===== src/rtl/usart_rx_if.sv =====
// Host-side bus of the USART receiver: received byte, status flags and read strobe.
// The master drives read; the receiver (slave) drives everything else.
interface usart_rx_if;
    logic       read;
    logic [7:0] data_out;
    logic       data_ready;
    logic       framing_error;
    logic       overrun_error;

    modport master (
        output read,
        input  data_out,
        input  data_ready,
        input  framing_error,
        input  overrun_error
    );

    modport slave (
        input  read,
        output data_out,
        output data_ready,
        output framing_error,
        output overrun_error
    );
endinterface


===== src/rtl/usart_rx.sv =====
// 8N1 asynchronous serial receiver with a one-byte holding register,
// sticky framing/overrun flags and a host read strobe.
module usart_rx #(
    parameter int unsigned CLOCKS_PER_BIT = 434
) (
    input  logic       clk,
    input  logic       reset,
    input  logic       rx_pin,
    usart_rx_if.slave  host
);

    localparam int unsigned    CntW    = $clog2(CLOCKS_PER_BIT);
    localparam logic [CntW-1:0] CntOne  = CntW'(1);
    localparam logic [CntW-1:0] CntHalf = CntW'(CLOCKS_PER_BIT / 2 - 1);
    localparam logic [CntW-1:0] CntLast = CntW'(CLOCKS_PER_BIT - 1);

    typedef enum logic [2:0] {StIdle, StStart, StData, StStop, StBreak} state_e;

    state_e          state_q, state_d;
    logic [CntW-1:0] cnt_q, cnt_d;
    logic [2:0]      idx_q, idx_d;
    logic [7:0]      shift_q, shift_d;
    logic [7:0]      data_q, data_d;
    logic            ready_q, ready_d;
    logic            ferr_q, ferr_d;
    logic            oerr_q, oerr_d;
    logic            sync1_q, sync2_q;
    logic            rxs;
    logic            complete;
    logic            stop_bad;

    assign rxs = sync2_q;

    // Synchroniser idles high so reset never looks like a start bit.
    always_ff @(posedge clk or posedge reset) begin
        if (reset) begin
            sync1_q <= 1'b1;
            sync2_q <= 1'b1;
        end else begin
            sync1_q <= rx_pin;
            sync2_q <= sync1_q;
        end
    end

    always_ff @(posedge clk or posedge reset) begin
        if (reset) begin
            state_q <= StIdle;
            cnt_q   <= '0;
            idx_q   <= '0;
            shift_q <= '0;
            data_q  <= '0;
            ready_q <= 1'b0;
            ferr_q  <= 1'b0;
            oerr_q  <= 1'b0;
        end else begin
            state_q <= state_d;
            cnt_q   <= cnt_d;
            idx_q   <= idx_d;
            shift_q <= shift_d;
            data_q  <= data_d;
            ready_q <= ready_d;
            ferr_q  <= ferr_d;
            oerr_q  <= oerr_d;
        end
    end

    always_comb begin
        state_d  = state_q;
        cnt_d    = cnt_q + CntOne;
        idx_d    = idx_q;
        shift_d  = shift_q;
        complete = 1'b0;
        stop_bad = 1'b0;
        case (state_q)
            StIdle: begin
                cnt_d = '0;
                if (!rxs) state_d = StStart;
            end
            StStart: begin
                if (cnt_q == CntHalf) begin
                    cnt_d   = '0;
                    idx_d   = '0;
                    state_d = rxs ? StIdle : StData;
                end
            end
            StData: begin
                if (cnt_q == CntLast) begin
                    cnt_d   = '0;
                    shift_d = {rxs, shift_q[7:1]};
                    idx_d   = idx_q + 3'd1;
                    if (idx_q == 3'd7) state_d = StStop;
                end
            end
            StStop: begin
                if (cnt_q == CntLast) begin
                    cnt_d = '0;
                    if (rxs) begin
                        complete = 1'b1;
                        state_d  = StIdle;
                    end else begin
                        stop_bad = 1'b1;
                        state_d  = StBreak;
                    end
                end
            end
            StBreak: begin
                cnt_d = '0;
                if (rxs) state_d = StIdle;
            end
            default: state_d = StIdle;
        endcase
    end

    // A completion in the same cycle as read wins over the read's clear of data_ready.
    always_comb begin
        data_d  = data_q;
        ready_d = ready_q;
        ferr_d  = ferr_q;
        oerr_d  = oerr_q;
        if (host.read) begin
            ready_d = 1'b0;
            ferr_d  = 1'b0;
            oerr_d  = 1'b0;
        end
        if (complete) begin
            ready_d = 1'b1;
            if (!ready_q || host.read) begin
                data_d = shift_q;
            end else begin
                oerr_d = 1'b1;
            end
        end
        if (stop_bad) ferr_d = 1'b1;
    end

    assign host.data_out      = data_q;
    assign host.data_ready    = ready_q;
    assign host.framing_error = ferr_q;
    assign host.overrun_error = oerr_q;

endmodule

===== src/flat_wrapper.sv =====
// flat-port wrapper written by rule: the top's interface ports become plain ports
module usart_rx_flat 
#(
    parameter int unsigned CLOCKS_PER_BIT = 434
)
  (clk, reset, rx_pin, host_read, host_data_out, host_data_ready, host_framing_error, host_overrun_error);
  usart_rx_if host_i ();
  input  logic clk;
  input  logic reset;
  input  logic rx_pin;
  input wire logic [$bits(host_i.read)-1:0] host_read;
  output wire logic [$bits(host_i.data_out)-1:0] host_data_out;
  output wire logic [$bits(host_i.data_ready)-1:0] host_data_ready;
  output wire logic [$bits(host_i.framing_error)-1:0] host_framing_error;
  output wire logic [$bits(host_i.overrun_error)-1:0] host_overrun_error;
  assign host_i.read = host_read;
  assign host_data_out = host_i.data_out;
  assign host_data_ready = host_i.data_ready;
  assign host_framing_error = host_i.framing_error;
  assign host_overrun_error = host_i.overrun_error;
  usart_rx #(.CLOCKS_PER_BIT(CLOCKS_PER_BIT)) u_core (.clk(clk), .reset(reset), .rx_pin(rx_pin), .host(host_i));
endmodule

===== config.mk =====
export PLATFORM = ihp-sg13g2
export DESIGN_NAME = usart_rx_flat
export DESIGN_NICKNAME = d
export VERILOG_FILES = /design/src/rtl/usart_rx_if.sv /design/src/rtl/usart_rx.sv /design/src/flat_wrapper.sv
export SDC_FILE = /design/constraint.sdc
export NUM_CORES = 1
export LEC_CHECK = 0
export BUFFER_PORTS_ARGS = -buffer_cell sg13g2_buf_2
export CAP_MARGIN = 30
export CELL_PAD_IN_SITES_DETAIL_PLACEMENT = 2
export CELL_PAD_IN_SITES_GLOBAL_PLACEMENT = 2
export CORE_MARGIN = 20
export CORE_UTILIZATION = 37
export DETAILED_ROUTE_END_ITERATION = 7
export HOLD_SLACK_MARGIN = 0.1
export PLACE_DENSITY_LB_ADDON = 0.1
export SKIP_LAST_GASP = 1
export SYNTH_ARGS = -nofsm -noshare
export SYNTH_HDL_FRONTEND = slang
export SYNTH_SLANG_ARGS = --single-unit

===== constraint.sdc =====
create_clock -name clk -period 1.2 [get_ports clk]
set_clock_uncertainty 0.05 [all_clocks]
set_input_delay 0.3 -clock clk [delete_from_list [all_inputs] [get_ports clk]]
set_output_delay 0.3 -clock clk [all_outputs]
set_load 0.1 [all_outputs]

==> results of run 1 <==
==> area by class of cell <==
| class | count | area (µm²) | area share |
|---|---|---|---|
| inverters | 5 | 27.2 | 0.00774 |
| clock inverters | 4 | 21.8 | 0.00619 |
| multi-input cells | 95 | 1110 | 0.315 |
| repair buffers | 47 | 441 | 0.125 |
| flip-flops and latches | 36 | 1770 | 0.503 |
| clock buffers | 12 | 152 | 0.0433 |
==> critical path: stages (launching register included) <==
cell	delay, ns
dfrbpq_2	0.20
nand2b_2	0.12
nor4_2	0.17
buf_4	0.16
nand3_1	0.12
xor2_1	0.13
o21ai_1	0.11
==> cells in the mapped netlist (all sizes together) <==
master | number | share of area
buf | 3 | 0.016
nor4 | 2 | 0.011
o21ai | 8 | 0.025
nand4 | 2 | 0.0074
nand2b | 5 | 0.017
a22oi | 1 | 0.0037
nor2 | 8 | 0.020
dfrbpq | 36 | 0.60
a21o | 2 | 0.0087
nor3 | 5 | 0.016
or2 | 2 | 0.0062
and2 | 3 | 0.0093
and4 | 2 | 0.0099
xor2 | 7 | 0.035
mux2 | 15 | 0.093
a221oi | 1 | 0.0050
xnor2 | 4 | 0.020
nand3b | 1 | 0.0043
inv | 5 | 0.0093
nor2b | 5 | 0.018
nand3 | 9 | 0.028
nand2 | 10 | 0.026
a21oi | 3 | 0.0093
==> path summary, 6_finish.rpt <==
check,end,slack [ns],cells past startpoint
min reg2reg,u_core.rxs$_DFF_PP1_,0.15,0
min in group asynchronous,u_core.cnt_q[1]$_DFF_PP0_,0.36,2
max in group asynchronous,u_core.cnt_q[7]$_DFF_PP0_,0.42,3
max reg2reg,u_core.idx_q[2]$_DFFE_PP0P_,0.02,6
min,u_core.sync1_q$_DFF_PP1_,0.14,2
max,u_core.idx_q[2]$_DFFE_PP0P_,0.02,6
==> power breakdown <==
part           internal [W]  switching, W  total (W)
logic              0.000165      0.000180   0.000344
registers           0.00177     0.0000453    0.00182
clock network      0.000313      0.000289   0.000602
total               0.00225      0.000514    0.00277
==> routing by layer <==
metal,part of all wire,global-route usage,vias to the layer above
Metal2,0.54,0.116,549
Metal4,0.019,0.00230,0
Metal3,0.45,0.0820,15
Metal1,-,-,628
Metal5,0,0,-
==> registers in the layout, summed over array words and instances (netlist names) <==
name	cells
u_core.rxs	1
u_core.state_q	3
u_core.host.framing_error	1
u_core.host.overrun_error	1
u_core.host.data_out	8
u_core.shift_q	8
u_core.sync1_q	1
u_core.idx_q	3
u_core.cnt_q	9
u_core.host.data_ready	1
==> cells by family after synthesis <==
kind of cell / Yosys count
AOI/OAI and AO/OA: 15
xor gates and xnor gates: 11
buffers and inverters: 8
DFF: 36
muxes: 15
and+or+nand+nor: 54
==> per-stage QoR <==
stage	hold slack (ns)	setup WS [ns]	power, W	instance area (µm²)
floorplan	0.134	-0.107	0.00201	2930
global placement	0.136	0.0276	0.00210	3220
detailed placement	0.139	-0.0238	0.00212	3220
CTS	0.136	-0.00785	0.00273	3410
global route	0.120	-0.107	0.00288	3520
finish	0.142	0.0177	0.00277	3520
==> what timing repair did <==
action                     4_1_cts  5_1_grt
hold endpoints to repair         0        0
hold buffers                     0        0
setup endpoints to repair        2       26
setup buffers                    1        8
resized for setup                2        9
cloned                           0        0
pin swaps                        0        1
==> flow_summary.toml, run 1 <==
[drt]
via_count = 1192
avgViaCountPerCell = 5.99
avgRoutedWirePerCell_um = 27.7
wl_metal3_mm = 2.46
drt_pass1_iterations = 3
wl_metal2_mm = 2.95
drc_errors = 0
dr_wl_metal4_um = 104
ant_nets = 0
dr.first_iter.drc_count = 51
drt-total-wl_mm = 5.51

[place]
port_buffers = 14
gp_routability_congestion = 0.489
placed_cells = 174
dp_hpwl_mm = 4.06

[finish]
layout_common_cells = "dfrbpq_1, buf_1, buf_2, mux2_1, buf_4"
drive_gt1_frac = 0.231
nFillCells = 466
final_common_cell = "dfrbpq_1"
antennaDiodeCount = 0
final_nets = 198
syn_to_final_growth_pct = 20.3
layout.cells.non_filler = 199
final_util = 0.479

[cts]
clk_pin_slew_ns = 0.04
htreeDepth = 3
numCtsBuffers = 9
clkSinkCount = 36
clk_path_buf_depth = 2
clock_latency_ns = 0.23
cts_root_buffer = "buf_4"
cts_tree = "built"

[synthesis]
ys_seq_area_frac = 0.603
synth_simple_gate_area_frac = 0.173
postSynthCellCount = 139
ys_seq_elements = 36
synth_area_um2 = 2920
syn_area_per_cell_um2 = 21.0
synth_warnings = 1
ys_types = 29
synth_xor_area_frac = 0.0546
muxShareOfSynthArea = 0.0931
synth_comb_area_leader = "simple AND/OR/NAND/NOR gates"
syn-num-nets = 143
synth_compound_area_frac = 0.0515

[setup_path]
required_ns = 1.24
cp_max_fo = 6
worst_setup_path_start_kind = "register"
r2r-start = "u_core.cnt_q[6]$_DFF_PP0_"
crit_arrival_ns = 1.22
path_class = "reg2reg"
crit_path_end_kind = "register"
crit_start = "u_core.cnt_q[6]$_DFF_PP0_"

[pwr]
power_density_nw_per_um2 = 786
ir_worst_vdd_v = 0.00893
p_leak_nw = 253

[sta]
relSlewSlack = 0.902
drv_fanout = 0
grt_setup_unrepaired = "yes"
final.setup.tns_ns = 0
setup_viol_count_final = 0
fin_crit_ns = 1.18
hold_viol_final = 0
fin_crit_sh = 0.985
finalMaxSlewViolations = 0
tightest_slew_ns = 0.246
fmax_mhz = 846

[global_routing]
grt_use_total = 0.0490
grt_overflow = 0
grt_pass1_vias = 1360
grt_max_degree = 9
grt_first_pass_wirelength_mm = 8.61
antenna_found_initial = 0

[worst_hold_path]
worstHoldStart = "rx_pin"
hold_path_class = "in2reg"

[floorplan]
die_h_um = 129
die_x_um = 129
n_tap_cell = 0
rows = 22
pin_count = 15
die_area_um2 = 16600
start_util = 0.398
core_um2 = 7340

[run_status]
status = "complete, no violations"

[flow_run]
drv_cap = 0
No activity file was read; power rests on OpenSTA's default activity.
==> run 2, diff against run 1 <==
PLACE_DENSITY = 0.86   (was unset)
PLACE_DENSITY_LB_ADDON = unset   (was 0.1)
==> run 2 against run 1 <==
  * The run now ends with setup timing unresolved
  * Design area grew 3.6%
  * Highest routed layer unchanged
  * Largest power group unchanged
  * Clock-buffer cell count unchanged
  * Wire length is 24% higher
  * Worst hold slack got worse by 0.020 ns
==> flow_summary.toml, run 2 (synthesized netlist as in run 1, its figures left out) <==
[drt]
dr.first_iter.drc_count = 101
dr_wl_metal4_um = 147
avgViaCountPerCell = 6.64
drc_errors = 0
avgRoutedWirePerCell_um = 34.3
drt-total-wl_mm = 6.85
ant_nets = 0
via_count = 1328
top_layer = "Metal4"
wl_metal2_mm = 4.13
wl_metal3_mm = 2.58
drt_pass1_iterations = 4

[sta]
drv_fanout = 0
fmax_mhz = 761
setup_viol_count_final = 24
final.setup.tns_ns = -1.32
setup_ws_ns = -0.113
relSlewSlack = 0.890
fin_crit_ns = 1.31
grt_setup_unrepaired = "yes"
finalMaxSlewViolations = 0
fin_crit_sh = 1.09
hold_viol_final = 0
tightest_slew_ns = 0.276
whs_ns = 0.122

[floorplan]
die_h_um = 129
start_util = 0.398
rows = 22
die_x_um = 129
core_um2 = 7340
n_tap_cell = 0
pin_count = 15
die_area_um2 = 16600

[setup_path]
r2r-start = "u_core.cnt_q[3]$_DFF_PP0_"
crit_start = "u_core.cnt_q[3]$_DFF_PP0_"
required_ns = 1.25
worst_setup_path_start_kind = "register"
rrSetupSlack_ns = -0.11
r2r_end = "u_core.host.data_out[3]$_DFFE_PP0P_"
crit_arrival_ns = 1.37
cp_max_fo = 8
path_class = "reg2reg"
reg2reg_depth = 6
crit_end = "u_core.host.data_out[3]$_DFFE_PP0P_"
crit_path_end_kind = "register"

[finish]
syn_to_final_growth_pct = 24.6
drive_gt1_frac = 0.295
final_nets = 199
largest_register = "u_core.cnt_q"
layout_common_cells = "dfrbpq_1, buf_1, buf_2, mux2_1, buf_4"
largest_register_ffs = 9
final_common_cell = "dfrbpq_1"
fin_area_um2 = 3640
antennaDiodeCount = 0

[cts]
cts_root_buffer = "buf_4"
htreeDepth = 3
clk_pin_slew_ns = 0.05
clkSinkCount = 36
cts_tree = "built"
cts_hold_buffers = 0
clk_path_buf_depth = 2
clock_latency_ns = 0.23
numCtsBuffers = 9

[run_status]
violations = "setup timing"
status = "complete, but fails checks"

[global_routing]
grt_pass1_vias = 1369
grt_first_pass_wirelength_mm = 10.1
grt_max_degree = 9
grt_overflow = 0
antenna_found_initial = 0
grt_use_total = 0.0573

[place]
dp_hpwl_mm = 4.15
port_buffers = 14
placed_cell_area_um2 = 3240
gp_routability_congestion = 0.499
pre_cts_ws_ns = -0.0155

[flow_run]
drv_cap = 0

[worst_hold_path]
hold_path_class = "in2reg"

[pwr]
p_leak_nw = 254
power_density_nw_per_um2 = 782
ir_worst_vdd_v = 0.00574
## run 2: cell types whose count changed in the layout (fill, tap and decap cells not counted), sizes merged
| cell | change |
|---|---|
| buf | +1 |
## run 2: stage by stage
step / power [W] / cells / util
after CTS: 0.00276 / 196 / 0.476
after floorplan: 0.00201 / 139 / -
after global routing: 0.00294 / 200 / 0.496
final: 0.00285 / 200 / 0.496
after global placement: 0.00210 / 175 / 0.442
after detailed placement: 0.00213 / 175 / 0.442
## run 2: cell type report
cell class,instances,area (µm²)
clock inverters,4,21.8
fillers,438,3700
flip-flops and latches,36,1770
inverters,5,27.2
multi-input cells,95,1140
repair buffers,48,533
clock buffers,12,152
## run 2: worst max-delay path: stages, from the launching register on
cell	delay (ns)
dfrbpq_2	0.19
nand3b_1	0.18
nor4_2	0.18
nor2b_2	0.18
nand3_1	0.12
buf_4	0.14
mux2_1	0.15
## run 2: worst min path at each step
stage / from / end / slack (ns) / cells past startpoint
CTS: rx_pin / u_core.sync1_q$_DFF_PP1_ / 0.12 / 2
finish: rx_pin / u_core.sync1_q$_DFF_PP1_ / 0.12 / 2
global placement: u_core.sync1_q$_DFF_PP1_ / u_core.rxs$_DFF_PP1_ / 0.14 / 0
detailed placement: u_core.sync1_q$_DFF_PP1_ / u_core.rxs$_DFF_PP1_ / 0.15 / 0
global route: rx_pin / u_core.sync1_q$_DFF_PP1_ / 0.11 / 2
floorplan: u_core.sync1_q$_DFF_PP1_ / u_core.rxs$_DFF_PP1_ / 0.13 / 0
## run 2: what timing repair did
action	CTS	global route
setup endpoints to repair	26	33
setup buffers	5	5
gates resized for setup	8	21
pin swaps	0	9
## run 2: per-layer routing
layer / global-route usage / up-vias
Metal1: - / 627
Metal3: 0.0818 / 33
Metal5: 0 / -
Metal2: 0.156 / 668
Metal4: 0 / 0
## run 2: where the power goes
group	internal, W	total [W]	switching, W
logic	0.000163	0.000386	0.000223
clock network	0.000313	0.000631	0.000318
registers	0.00178	0.00183	0.0000512
==> run 3, diff against run 2 <==
CELL_PAD_IN_SITES_DETAIL_PLACEMENT = 0   (was 2)
CELL_PAD_IN_SITES_GLOBAL_PLACEMENT = 1   (was 2)
CORE_UTILIZATION = 43   (was 37)
==> run 3 against run 2 <==
  * The run still ends with setup timing unresolved
  * Sequential power is essentially flat
  * First-iteration DRC count is 58% lower
  * Register-to-register slack better by 0.10 ns
  * Critical path type unchanged
==> flow_summary.toml, run 3 (synthesized netlist as in run 1, its figures left out) <==
[finish]
ff_latch_area_um2 = 1770
antennaDiodeCount = 0
largest_register = "u_core.cnt_q"
multi_input_area_um2 = 1100
final_nets = 191
final_common_cell = "dfrbpq_1"
final_util = 0.526
drive_gt1_frac = 0.214
layout.cells.non_filler = 192
syn_to_final_growth_pct = 17.2
layout_common_cells = "dfrbpq_1, buf_1, buf_2, mux2_1"
largest_register_ffs = 9
nFillCells = 346
fin_area_um2 = 3430

[setup_path]
crit_chain = "nand2b_2 > nor4_2 > nor2b_2 > nand3_1 > buf_8 > mux2_1"
cpMaxStageDelayCell = "dfrbpq_2"
cpLargestDelayFamily = "simple AND/OR/NAND/NOR gates"
crit_arrival_ns = 1.26
cp.depth = 6
path_class = "reg2reg"
cp_max_fo = 8
reg2reg_depth = 6
crit_path_end_kind = "register"
slowest_delay_ns = 0.20
required_ns = 1.26
worst_setup_path_start_kind = "register"
crit_buf_inv = 1

[cts]
cts_tree = "built"
clk_pin_slew_ns = 0.04
clock_latency_ns = 0.22
clk_path_buf_depth = 2
htreeDepth = 3
numCtsBuffers = 9
cts_root_buffer = "buf_4"
clkSinkCount = 36
cts_hold_buffers = 0

[worst_hold_path]
whs_path_depth = 2
hold_path_class = "in2reg"

[pwr]
power_density_nw_per_um2 = 797
seqPwrFrac = 0.671
power_frac_clock = 0.220
netSwitchingPower_w = 0.000495
p_int_w = 0.00224
power_frac_comb = 0.109
ir_worst_vdd_v = 0.0110
switching_share = 0.181
p_leak_nw = 215

[sta]
hold_viol_final = 0
setup_ws_ns = -0.00905
tightest_slew_ns = 0.253
relSlewSlack = 0.899
grt_setup_unrepaired = "yes"
fin_crit_sh = 1.01
setup_viol_count_final = 1
whs_ns = 0.128
drv_fanout = 0
fmax_mhz = 827
fin_crit_ns = 1.21
finalMaxSlewViolations = 0

[global_routing]
grt.metal4_usage = 0
use_metal3 = 0.0595
grt_overflow = 0
grt_pass1_vias = 1157
grt_use_total = 0.0436
grt_max_degree = 9
antenna_found_initial = 0
grt.busiest_layer = "Metal2"
grt_first_pass_wirelength_mm = 7.19
grt.metal2_usage = 0.123

[drt]
via_count = 1127
avgRoutedWirePerCell_um = 23.6
ant_nets = 0
dr.first_iter.drc_count = 42
drc_errors = 0
avgViaCountPerCell = 5.87
wl_metal2_mm = 2.79
drt-total-wl_mm = 4.53
drt_pass1_iterations = 4
dr_wl_metal4_um = 46
wl_metal3_mm = 1.69

[run_status]
status = "complete, but fails checks"
violations = "setup timing"

[place]
port_buffers = 14
placed_cell_area_um2 = 3200
dp_hpwl_mm = 3.37
gp_routability_congestion = 0.491
placed_cells = 173

[floorplan]
rows = 21
core_um2 = 6520
start_util = 0.449
die_h_um = 122
die_area_um2 = 15000
die_x_um = 122
n_tap_cell = 0
pin_count = 15

[flow_run]
drv_cap = 0
==> run 3: power by group through the flow <==
stage | sequential, W | clock (W) | combinational, W
global route | 0.00184 | 0.000668 | 0.000330
floorplan | 0.00186 | 0 | 0.000152
detailed placement | 0.00184 | 0 | 0.000264
CTS | 0.00182 | 0.000620 | 0.000271
global placement | 0.00183 | 0 | 0.000246
finish | 0.00183 | 0.000602 | 0.000297
==> run 3: path summary, 6_finish.rpt <==
kind                                            from                             endpoint  slack [ns]
min reg2reg                 u_core.sync1_q$_DFF_PP1_                 u_core.rxs$_DFF_PP1_        0.15
min                                           rx_pin             u_core.sync1_q$_DFF_PP1_        0.13
max                        u_core.cnt_q[6]$_DFF_PP0_  u_core.host.data_out[6]$_DFFE_PP0P_      -0.009
min in group asynchronous                      reset            u_core.cnt_q[7]$_DFF_PP0_        0.27
max reg2reg                u_core.cnt_q[6]$_DFF_PP0_  u_core.host.data_out[6]$_DFFE_PP0P_      -0.009
max in group asynchronous                      reset                 u_core.rxs$_DFF_PP1_        0.50
==> run 3: stage by stage <==
step | power (W) | setup slack (ns) | TNS, ns
after detailed placement | 0.00211 | -0.00817 | -0.00817
after floorplan | 0.00201 | -0.107 | -0.856
final | 0.00273 | -0.00905 | -0.00905
after global placement | 0.00208 | 0.0472 | 0
after global routing | 0.00284 | -0.0792 | -0.569
after CTS | 0.00271 | -0.0108 | -0.0248
==> run 3: per-layer routing <==
metal | vias up | share of wire
Metal1 | 611 | -
Metal2 | 505 | 0.62
Metal3 | 11 | 0.37
Metal4 | 0 | 0.010
Metal5 | - | 0
==> run 3: repair_timing <==
| action | CTS | global route |
|---|---|---|
| pin swaps | 0 | 4 |
| resized for setup | 1 | 8 |
| gates cloned | 0 | 0 |
| endpoints found under the setup margin | 10 | 25 |
| setup buffers | 0 | 3 |
==> run 3: area by class of cell <==
cell class | instances | share of cell area
timing repair buffer | 40 | 0.104
inverter | 5 | 0.00794
sequential | 36 | 0.517
clock buffer | 12 | 0.0445
multi-input combinational | 95 | 0.320
clock inverter | 4 | 0.00635
